[config.mk]
export PLATFORM = asap7
export DESIGN_NAME = control_fsm
export DESIGN_NICKNAME = d
export VERILOG_FILES = /design/src/rtl/control_fsm.sv
export SDC_FILE = /design/constraint.sdc
export NUM_CORES = 1
export LEC_CHECK = 0
export BUFFER_PORTS_ARGS = -buffer_cell BUFx2_ASAP7_75t_R
export CAP_MARGIN = 20
export CORE_ASPECT_RATIO = 0.9
export CORE_UTILIZATION = 35
export CORNER = WC
export CTS_CLUSTER_DIAMETER = 30
export DETAILED_ROUTE_END_ITERATION = 8
export GPL_TIMING_DRIVEN = 0
export MAX_ROUTING_LAYER = M5
export PLACE_DENSITY_LB_ADDON = 0.3
export SETUP_SLACK_MARGIN = 5.0
export SLEW_MARGIN = 20
export SYNTH_ARGS = -nofsm -noshare
export SYNTH_HDL_FRONTEND = slang
export SYNTH_SLANG_ARGS = --single-unit
[constraint.sdc]
# times in ps, capacitances in fF
create_clock -name Clk -period 352 [get_ports Clk]
set_input_delay 35.2 -clock Clk [delete_from_list [all_inputs] [get_ports Clk]]
set_output_delay 35.2 -clock Clk [all_outputs]
set_load 1 [all_outputs]
[src/rtl/control_fsm.sv]
// Multi-cycle control unit for the CHARIS-style datapath: sequences fetch, decode, execute,
// memory and write-back, and closes the PC loop back to the fetch stage.
module control_fsm #(
    parameter int unsigned OPC_W = 6
) (
    input  logic        Clk,
    input  logic        Reset,
    input  logic [31:0] Instr,
    input  logic        ALU_zero,
    output logic        PC_Sel,
    output logic        PC_LdEn,
    output logic        IR_LdEn,
    output logic        RF_B_sel,
    output logic        RF_WrEn,
    output logic        RF_WrData_sel,
    output logic [1:0]  ImmExt,
    output logic        ALU_Bin_sel,
    output logic [3:0]  ALU_func,
    output logic        MEM_WrEn,
    output logic        ByteOp,
    output logic [2:0]  State
);

    typedef enum logic [2:0] {
        StFetch  = 3'd0,
        StDecode = 3'd1,
        StExec   = 3'd2,
        StMem    = 3'd3,
        StWb     = 3'd4
    } state_e;

    typedef enum logic [2:0] {
        ClsNop,
        ClsAlu,
        ClsBranch,
        ClsLoad,
        ClsStore
    } op_class_e;

    localparam logic [OPC_W-1:0] OpcRtype = OPC_W'(6'b100000);
    localparam logic [OPC_W-1:0] OpcAddi  = OPC_W'(6'b110000);
    localparam logic [OPC_W-1:0] OpcAndi  = OPC_W'(6'b110010);
    localparam logic [OPC_W-1:0] OpcOri   = OPC_W'(6'b110011);
    localparam logic [OPC_W-1:0] OpcLi    = OPC_W'(6'b111000);
    localparam logic [OPC_W-1:0] OpcLui   = OPC_W'(6'b111001);
    localparam logic [OPC_W-1:0] OpcBeq   = OPC_W'(6'b000000);
    localparam logic [OPC_W-1:0] OpcBne   = OPC_W'(6'b000001);
    localparam logic [OPC_W-1:0] OpcB     = OPC_W'(6'b111111);
    localparam logic [OPC_W-1:0] OpcLw    = OPC_W'(6'b001111);
    localparam logic [OPC_W-1:0] OpcLb    = OPC_W'(6'b000011);
    localparam logic [OPC_W-1:0] OpcSw    = OPC_W'(6'b011111);
    localparam logic [OPC_W-1:0] OpcSb    = OPC_W'(6'b000111);

    localparam logic [3:0] AluAdd = 4'b0000;
    localparam logic [3:0] AluSub = 4'b0001;
    localparam logic [3:0] AluAnd = 4'b0010;
    localparam logic [3:0] AluOr  = 4'b0011;

    localparam logic [1:0] ImmZero    = 2'b00;
    localparam logic [1:0] ImmSext    = 2'b01;
    localparam logic [1:0] ImmSextSh2 = 2'b10;
    localparam logic [1:0] ImmShl16   = 2'b11;

    function automatic op_class_e classify(input logic [OPC_W-1:0] opc);
        op_class_e cls;
        case (opc)
            OpcRtype, OpcAddi, OpcAndi, OpcOri, OpcLi, OpcLui: cls = ClsAlu;
            OpcBeq, OpcBne, OpcB:                             cls = ClsBranch;
            OpcLw, OpcLb:                                     cls = ClsLoad;
            OpcSw, OpcSb:                                     cls = ClsStore;
            default:                                          cls = ClsNop;
        endcase
        return cls;
    endfunction

    state_e           state_q, state_d;
    logic             started_q;
    logic [OPC_W-1:0] opc_q;
    logic [3:0]       func_q;
    op_class_e        live_cls;
    op_class_e        cls_q;

    logic [3:0] alu_func_f;
    logic [1:0] imm_ext_f;
    logic       bin_sel_f;
    logic       b_sel_f;
    logic       byte_f;
    logic       wr_data_sel_f;
    logic       taken;

    // Only the opcode and R-type function field matter to control.
    logic unused_instr_bits;
    assign unused_instr_bits = ^Instr[31-OPC_W:4];

    assign live_cls = classify(Instr[31 -: OPC_W]);
    assign cls_q    = classify(opc_q);
    assign State    = state_q;

    // started_q holds FETCH through the first edge after reset release, so the first
    // FETCH spans a full cycle regardless of where in the cycle Reset was released.
    always_ff @(posedge Clk or negedge Reset) begin
        if (!Reset) begin
            state_q   <= StFetch;
            started_q <= 1'b0;
            opc_q     <= '0;
            func_q    <= '0;
        end else begin
            started_q <= 1'b1;
            if (started_q) begin
                state_q <= state_d;
            end
            if (state_q == StDecode) begin
                opc_q  <= Instr[31 -: OPC_W];
                func_q <= Instr[3:0];
            end
        end
    end

    // Datapath control fields, decoded from the latched opcode only.
    always_comb begin
        alu_func_f    = AluAdd;
        imm_ext_f     = ImmZero;
        bin_sel_f     = 1'b0;
        b_sel_f       = 1'b0;
        byte_f        = 1'b0;
        wr_data_sel_f = 1'b0;
        taken         = 1'b0;
        case (opc_q)
            OpcRtype: alu_func_f = func_q;
            OpcAddi: begin
                bin_sel_f = 1'b1;
                imm_ext_f = ImmSext;
            end
            OpcAndi: begin
                bin_sel_f  = 1'b1;
                alu_func_f = AluAnd;
            end
            OpcOri: begin
                bin_sel_f  = 1'b1;
                alu_func_f = AluOr;
            end
            OpcLi: begin
                bin_sel_f = 1'b1;
                imm_ext_f = ImmSext;
            end
            OpcLui: begin
                bin_sel_f = 1'b1;
                imm_ext_f = ImmShl16;
            end
            OpcBeq, OpcBne, OpcB: begin
                b_sel_f    = 1'b1;
                alu_func_f = AluSub;
                imm_ext_f  = ImmSextSh2;
                if (opc_q == OpcBeq) begin
                    taken = ALU_zero;
                end else if (opc_q == OpcBne) begin
                    taken = !ALU_zero;
                end else begin
                    taken = 1'b1;
                end
            end
            OpcLw, OpcLb: begin
                bin_sel_f     = 1'b1;
                imm_ext_f     = ImmSext;
                wr_data_sel_f = 1'b1;
                byte_f        = (opc_q == OpcLb);
            end
            OpcSw, OpcSb: begin
                b_sel_f   = 1'b1;
                bin_sel_f = 1'b1;
                imm_ext_f = ImmSext;
                byte_f    = (opc_q == OpcSb);
            end
            default: ;
        endcase
    end

    always_comb begin
        state_d       = state_q;
        PC_Sel        = 1'b0;
        PC_LdEn       = 1'b0;
        IR_LdEn       = 1'b0;
        RF_B_sel      = 1'b0;
        RF_WrEn       = 1'b0;
        RF_WrData_sel = 1'b0;
        ImmExt        = ImmZero;
        ALU_Bin_sel   = 1'b0;
        ALU_func      = AluAdd;
        MEM_WrEn      = 1'b0;
        ByteOp        = 1'b0;

        if (state_q == StExec || state_q == StMem || state_q == StWb) begin
            RF_B_sel      = b_sel_f;
            RF_WrData_sel = wr_data_sel_f;
            ImmExt        = imm_ext_f;
            ALU_Bin_sel   = bin_sel_f;
            ALU_func      = alu_func_f;
            ByteOp        = byte_f;
        end

        case (state_q)
            StFetch: state_d = StDecode;
            StDecode: begin
                IR_LdEn = 1'b1;
                if (live_cls == ClsNop) begin
                    PC_LdEn = 1'b1;
                    state_d = StFetch;
                end else begin
                    state_d = StExec;
                end
            end
            StExec: begin
                case (cls_q)
                    ClsBranch: begin
                        PC_LdEn = 1'b1;
                        PC_Sel  = taken;
                        state_d = StFetch;
                    end
                    ClsLoad, ClsStore: state_d = StMem;
                    ClsAlu:            state_d = StWb;
                    default:           state_d = StFetch;
                endcase
            end
            StMem: begin
                if (cls_q == ClsStore) begin
                    MEM_WrEn = 1'b1;
                    PC_LdEn  = 1'b1;
                    state_d  = StFetch;
                end else if (cls_q == ClsLoad) begin
                    state_d = StWb;
                end else begin
                    state_d = StFetch;
                end
            end
            StWb: begin
                RF_WrEn = 1'b1;
                PC_LdEn = 1'b1;
                state_d = StFetch;
            end
            default: state_d = StFetch;
        endcase
    end

endmodule

==> results of run 1 <==
==> critical path, cell delays in order, from the launching register on <==
cell,delay (ps)
DFFASRHQNx1,97
BUFx6f,37
AND4x1,30
AO32x1,53
AND2x2,34
OR3x1,46
AO21x2,40
BUFx3,27
==> state kept, by name, indices dropped and copies added (netlist names) <==
| register | count |
|---|---|
| func_q | 4 |
| opc_q | 6 |
| started_q | 1 |
| State | 3 |
==> per-layer routing <==
metal	vias up	global-route usage, %	wire length (um)	share of wire, %
M1	568	-	-	-
M2	802	13.3	144	39
M3	77	12.9	187	51
M4	19	1.98	26	7.1
M5	0	2.12	8	2.2
M6	0	-	0	0
M7	-	-	0	0
==> cell usage in the layout (no fill, tap or decap), drive strengths merged <==
cell / synthesis / routed
OA22: 1 / 1
BUF: 8 / 72
AND3: 11 / 11
AND4: 10 / 10
AO21: 15 / 15
OA211: 5 / 5
AO22: 2 / 2
TIEHI: 1 / 15
OR3: 2 / 2
OR4: 1 / 1
OA21: 7 / 7
AO32: 1 / 1
AO221: 1 / 1
AND2: 5 / 5
NAND2: 5 / 5
DFFASRHQN: 14 / 14
OR2: 1 / 1
INV: 16 / 16
NOR2: 16 / 16
XNOR2: 3 / 3
==> cell type report <==
| type | count | area (um2) |
|---|---|---|
| Fill cell | 241 | 18.2 |
| Multi-Input combinational cell | 86 | 8.57 |
| Sequential cell | 14 | 5.31 |
| Timing Repair Buffer | 63 | 5.29 |
| Tap cell | 44 | 1.28 |
| Inverter | 16 | 0.787 |
| Buffer | 6 | 0.758 |
| Tie cell | 15 | 0.656 |
| Clock buffer | 3 | 0.219 |
==> report_power, final <==
part / internal [mW] / switching (mW) / leakage [nW] / total [mW]
Combinational: 0.0909 / 0.0709 / 260 / 0.162
Sequential: 0.0549 / 0.0112 / 32.4 / 0.0661
Clock: 0.00685 / 0.0106 / 2.83 / 0.0174
Total: 0.153 / 0.0926 / 295 / 0.246
==> through the flow <==
stage | hold WS, ps | cell area, um2
2_1_floorplan | 6.95 | 16.0
3_3_place_gp | 51.2 | 19.5
3_5_place_dp | 51.5 | 19.5
4_1_cts | 0.859 | 22.2
5_1_grt | 3.31 | 22.9
6_report | 5.13 | 22.9
==> logic make-up (layout without fill, tap and decap cells) <==
| family | count (synthesis) | in the layout | share of synthesized area, % |
|---|---|---|---|
| xor+xnor | 3 | 3 | 3.22 |
| simple gates | 51 | 51 | 30.1 |
| compound gates | 32 | 32 | 21.6 |
| buf+inv | 24 | 88 | 10.2 |
| other cells | 1 | 15 | 0.284 |
| flops | 14 | 14 | 34.5 |
==> timing repair <==
action                                  in CTS  in global routing
gates resized for setup                     25                 10
hold endpoints to repair                    14                  4
gates cloned                                 1                  0
endpoints found under the setup margin      26                 24
hold buffers                                 3                  4
setup buffers                               24                  2
pin swaps                                   14                  7
==> how the worst max path moves through the flow <==
stage,startpoint,endpoint,slack [ps],depth (start not counted)
floorplan,State[2],ALU_func[0],-22,7
CTS,opc_q[3],PC_LdEn,-107,7
global placement,opc_q[2],PC_LdEn,-71,6
global route,opc_q[5],PC_LdEn,-122,7
finish,opc_q[3],PC_LdEn,-109,7
detailed placement,opc_q[2],PC_LdEn,-74,6
==> metrics.txt, run 1 <==
status=finished, violations left; failing checks=setup timing; TritonCTS clock tree=built; critical-path maximum fanout=4; Hold Crit Endpoint=opc_q[3]; Core Util, Final=a little under three fifths; Final ANT Viol Nets=0; critical path type=reg -> out; 1st-iter DRT viols=0; Die Width=8.99 um; die height=8.29 um; die area=74.5 um2; Worst-path clk slew=roughly 36 ps; Root Driver=BUFx2; Synth top area share=34.5%; synthesis-stage register bit count=14; Worst-Skew Late Latency=approximately 60 ps; Place WS=-73.9 ps; Ys Warns=1; Hold Path Origin=Instr[29]; port bufs=30; P per Cell Area=10700 nW/um2; Setup WS post-layout=-109 ps; Layout Nets=240; Tot GR Track Use=8.17%; FFs w/ async S/R, synth=100%; Synth cell types=27; Mapped Area=15.4 um2; per-cell routed wire length=1.49 um; number of vias per cell=5.94; post-layout min period=461 ps; PnR Total Power=246 uW; Detailed Place HPWL=approximately 260 um; vias post-DR=1466; vias in the first global route=between 1000 and 1500; top_reg_cell synth=DFFASRHQNx1; Synth area leader=DFFASRHQNx1; Max clock buf depth=2; count leader, synth=NOR2x1; HP Class=in -> reg; Final Slew Violations=0; Commonest cells post-synth=16 x NOR2x1, 14 x DFFASRHQNx1, 13 x AO21x1, 13 x INVx1, 11 x AND3x1; worst rel slew slack=about 78%; H-Tree Depth=1; CP Data Arrival Time=426 ps; WHS Path Cells=2; Setup violations, final=17; fin crit share=131%; P_leak=295 nW; post-route insts no fill=between 200 and 250; number of remaining DRC errors=0; GPL Wtd Cong=0.593; first-pass GRT wire length=597 um; top post-synthesis cells by area=DFFASRHQNx1 35%, NOR2x1 9.1%, AO21x1 7.4%, AND3x1 6.3%, AND4x1 6.0%; CP Launch Type=register; RR Startpoint=opc_q[3]; flop2flop setup slack=-12 ps; maximum VDD drop=roughly 2700 uV; Worst-Margin Slew=between 70 and 80 ps; max frequency=around 2200 MHz; Critical Path RT=approximately 320 ps; largest net degree at the start of global routing=12; placed insts=213; CTS Buf Count=3; Synth Area per Inst=0.123 um2; number of core rows=22; sequential area share after synthesis=34.5%; clock sink count=14; Antenna diodes=0; Crit. End Element=primary output; area grow syn2layout=48.7%; RSZ-0062 raised after global routing=yes; core area=41.1 um2; first-pass detailed-route iteration total=1; total grt overflow=0; final WL=~370 um; I/O pin cnt=53; Final Hold Viols=0; cells on worst reg2reg path=7; Post-Synthesis Cells=125; initial cell density of the core=about 37%; clock skew=4.13 ps; share of cells above drive strength 1=50.2%; post-route setup TNS=-1109 ps; FF-to-FF End=State[2]; max cap viols=0
Power figures use the tool's default switching activity.
==> inputs of run 2 (changes only) <==
Settings changed: CORE_ASPECT_RATIO 0.9 to unset.
==> metrics.txt, run 2 (synthesis results as in run 1) <==
status=finished, violations left; failing checks=setup timing; H-Tree Depth=1; commonest non-fill, non-tap cell in the layout=BUFx2; Max clock buf depth=2; max frequency=2150 MHz; PnR Total Power=between 200 and 250 uW; Detailed Place HPWL=between 200 and 300 um; Root Driver=BUFx2; critical-path maximum fanout=5; Crit path max-delay family=simple AND/OR/NAND/NOR gates; Layout Nets=around 240; Worst-Margin Slew=around 90 ps; number of remaining DRC errors=0; critical path type=reg -> out; worst rel slew slack=71.0%; CTS Buf Count=3; I/O pin cnt=53; M4 routed WL=28 um; Worst-path clk slew=36 ps; Final Hold Viols=0; Sw Share=37.1%; clock skew=4.38 ps; CP peak stage delay=97 ps; P_leak=around 300 nW; area of the multi-input gates=8.70 um2; flop2flop setup slack=-34 ps; CP Launch Type=register; Worst-Skew Late Latency=61 ps; Critical Path, Cell by Cell=BUFx6f > AND4x1 > AO32x1 > AND2x2 > OR3x1 > AO21x2 > BUFx3; GPL Wtd Cong=about 0.56; die area=74.5 um2; Final ANT Viol Nets=0; per-cell routed wire length=1.46 um; Setup WS post-layout=-113 ps; share of cells above drive strength 1=between 50% and 60%; Net Switching=92.7 uW; Filler cells=226; Die Width=between 8 and 9 um; vias in the first global route=1424; Antenna diodes=0; maximum VDD drop=1950 uV; number of core rows=24; final WL=364 um; P per Cell Area=10800 nW/um2; power share of the clock group=7.1%; Final Slew Violations=0; number of vias per cell=5.76; core area=42.7 um2; vias post-DR=~1400; post-layout min period=about 470 ps; Core Util, Final=54.3%; max cap viols=0; routed length on M3=184 um; total grt overflow=0; area grow syn2layout=50.8%; Tot GR Track Use=8.01%; Critical Path RT=~320 ps; clock sink count=14; 1st-iter DRT viols=21; Crit. End Element=primary output; Register Area=5.31 um2; port bufs=30; Gate power share=66.3%; Seq pwr share=26.6%; max reg flops=6; HP Class=in -> reg; CP Data Arrival Time=around 430 ps; CP max-delay cell=DFFASRHQNx1; M2 Wirelength=144 um; largest net degree at the start of global routing=15; TritonCTS clock tree=built; first-pass GRT wire length=slightly above 600 um; Setup violations, final=17; first-pass detailed-route iteration total=3; initial cell density of the core=36.0%; most frequent cells in the layout=37 x BUFx2, 22 x BUFx3, 16 x NOR2x1, 15 x TIEHIx1, 14 x DFFASRHQNx1; RSZ-0062 raised after global routing=yes; die height=between 8 and 9 um; fin crit share=132%; largest register by flop count=opc_q; Buf+Inv Stages, Crit Path=2; internal power=roughly 160 uW
==> run 2: changes by cell type in the layout (fill, tap and decap cells not counted), sizes merged <==
cell	previous run	this run
BUF	72	71
==> run 2: final timing paths <==
kind | startpoint | to | cells past startpoint
min in group asynchronous | Reset | func_q[0] | 3
max in group asynchronous | Reset | State[1] | 3
hold / removal | Instr[29] | opc_q[3] | 2
setup reg to reg | opc_q[3] | State[2] | 8
setup / recovery | opc_q[3] | PC_LdEn | 7
hold reg to reg | func_q[0] | func_q[0] | 2
==> run 2: power by group through the flow <==
stage	logic (mW)	registers (mW)	clock network [mW]
2_1_floorplan	0.0949	0.0696	0
3_3_place_gp	0.113	0.0717	0
3_5_place_dp	0.114	0.0719	0
4_1_cts	0.155	0.0663	0.0179
5_1_grt	0.173	0.0677	0.0189
6_report	0.166	0.0665	0.0176
==> run 2: metrics by stage <==
step / setup slack, ps / instance area (um2) / hold WS, ps / instances / TNS (ps)
2_1_floorplan: -22.4 / 16.0 / 6.95 / 139 / -59.2
3_3_place_gp: -72.2 / 19.6 / 51.0 / 217 / -477
3_5_place_dp: -70.2 / 19.6 / 51.8 / 217 / -498
4_1_cts: -112 / 22.4 / 0.226 / 244 / -1130
5_1_grt: -128 / 23.2 / 3.63 / 250 / -1407
6_report: -113 / 23.2 / 5.04 / 250 / -1222
==> run 2: timing repair <==
item	CTS	global route
setup endpoints to repair	26	23
setup buffers	22	4
gates resized for setup	29	13
pin swaps	15	10
hold buffers	4	2
endpoints found under the hold margin	16	2
==> run 2: area by class of cell <==
type / instances / area share, %
Multi-Input combinational cell: 86 / 37.5
Sequential cell: 14 / 22.9
Timing Repair Buffer: 62 / 22.9
Tap cell: 48 / 6.03
Buffer: 6 / 3.52
Inverter: 16 / 3.39
Tie cell: 15 / 2.83
Clock buffer: 3 / 0.943
==> run 2: routing by layer <==
metal / global-route usage [%] / vias to the layer above / share of wire [%]
M7: - / - / 0
M6: - / 0 / 0
M5: 1.43 / 0 / 1.6
M4: 1.47 / 14 / 7.7
M3: 12.9 / 78 / 51
M2: 13.9 / 782 / 40
M1: - / 567 / -
==> inputs of run 3 (changes only) <==
Settings changed: CORE_MARGIN set to 0.75.
Clock period 352 ps to 580 ps, I/O delays scaled along.
==> metrics.txt, run 3 (synthesis results as in run 1) <==
status=finished clean; cells on worst reg2reg path=5; post-route setup TNS=0 ps; Place WS=134 ps; critical-path maximum fanout=7; GPL Wtd Cong=about 0.57; largest register by flop count=opc_q; max reg flops=6; maximum VDD drop=approximately 1200 uV; design area=20.0 um2; max cap viols=0; Worst-path clk slew=40 ps; Final ANT Viol Nets=0; P_leak=about 220 nW; Final Hold Viols=0; CTS Buf Count=3; final WL=316 um; Critical Path, Cell by Cell=AND4x1 > AO32x1 > AND2x2 > OR3x1 > AO21x2 > BUFx2; 1st-iter DRT viols=4; RR Startpoint=State[0]; postcts setup bufs=0; Antenna diodes=0; max frequency=approximately 1900 MHz; placed insts=around 220; post-route insts no fill=roughly 220; total grt overflow=0; first-pass GRT wire length=approximately 530 um; area grow syn2layout=30.3%; Crit. End Element=primary output; Buf+Inv Stages, Crit Path=1; Setup WS post-layout=57.1 ps; core area=between 40 and 50 um2; CTS Hold Buffers Added=1; share of cells above drive strength 1=40.8%; Worst-Margin Slew=99.8 ps; commonest non-fill, non-tap cell in the layout=BUFx2; largest net degree at the start of global routing=15; most frequent cells in the layout=38 x BUFx2, 16 x NOR2x1, 15 x TIEHIx1, 14 x DFFASRHQNx1; post-layout min period=523 ps; die height=slightly above 8 um; worst rel slew slack=roughly 69%; Worst-Skew Late Latency=62 ps; Detailed Place HPWL=258 um; Critical Path RT=522 ps; PnR Total Power=128 uW; fin crit share=roughly nine tenths; per-cell routed wire length=1.42 um; H-Tree Depth=1; CP Data Arrival Time=around 460 ps; die area=66.1 um2; Layout Nets=210; CP max-delay cell=DFFASRHQNx1; vias post-DR=approximately 1300; clock skew=4.60 ps; Final Slew Violations=0; post-cts repair resize count=0; Die Width=8.13 um; vias in the first global route=roughly 1200; I/O pin cnt=53; number of core rows=24; Max clock buf depth=2; clock sink count=14; critical path type=reg -> out; FF-to-FF End=opc_q[1]; first-pass detailed-route iteration total=2; number of remaining DRC errors=0; CP peak stage delay=about 130 ps; Setup violations, final=0; Hold WS=about 17 ps; Core Util, Final=between 40% and 50%; HP Class=in -> async; Crit path max-delay family=simple AND/OR/NAND/NOR gates; CP Launch Type=register; RSZ-0062 raised after global routing=no; dpl cell area=around 20 um2; P per Cell Area=~6400 nW/um2; Tot GR Track Use=7.77%; number of vias per cell=5.76; port bufs=30; TritonCTS clock tree=built; flop2flop setup slack=210 ps; initial cell density of the core=36.0%; Root Driver=BUFx2
==> run 3: cell types whose count changed in the layout (fill, tap and decap cells not counted) <==
cell    previous run  this run
AND3x1             9        11
AND3x4             2         0
AO22x1             1         2
AO22x2             1         0
BUFx2             37        38
BUFx3             22         0
BUFx4f             1         2
BUFx6f            11         2
BUFx8              0         1
INVx1             12        13
INVx3              2         1
==> run 3: area by class of cell <==
cell class	instances	area, um2
fillers	257	22.6
multi-input cells	86	8.46
flip-flops and latches	14	5.31
repair buffers	31	2.26
well taps	48	1.40
plain buffers	8	0.816
inverters	16	0.758
tie cells	15	0.656
clock buffers	4	0.394
==> run 3: how the worst max path moves through the flow <==
stage	from	endpoint	depth (start not counted)
detailed placement	opc_q[2]	PC_LdEn	6
global placement	opc_q[2]	PC_LdEn	6
floorplan	opc_q[4]	PC_LdEn	6
finish	opc_q[2]	PC_LdEn	6
global route	opc_q[2]	PC_LdEn	6
CTS	opc_q[2]	PC_LdEn	6
==> run 3: per-layer routing <==
| layer | share of wire [%] | vias up | routed length, um | global-route usage [%] |
|---|---|---|---|---|
| M1 | - | 509 | - | - |
| M2 | 44 | 704 | 138 | 14.4 |
| M3 | 49 | 56 | 154 | 11.8 |
| M4 | 6.0 | 9 | 19 | 1.31 |
| M5 | 0.95 | 0 | 3 | 1.25 |
| M6 | 0 | 0 | 0 | - |
| M7 | 0 | - | 0 | - |
==> run 3: where the power goes <==
part / switching [mW] / internal (mW)
Sequential: 0.00973 / 0.0333
Combinational: 0.0333 / 0.0352
Clock: 0.00717 / 0.00866
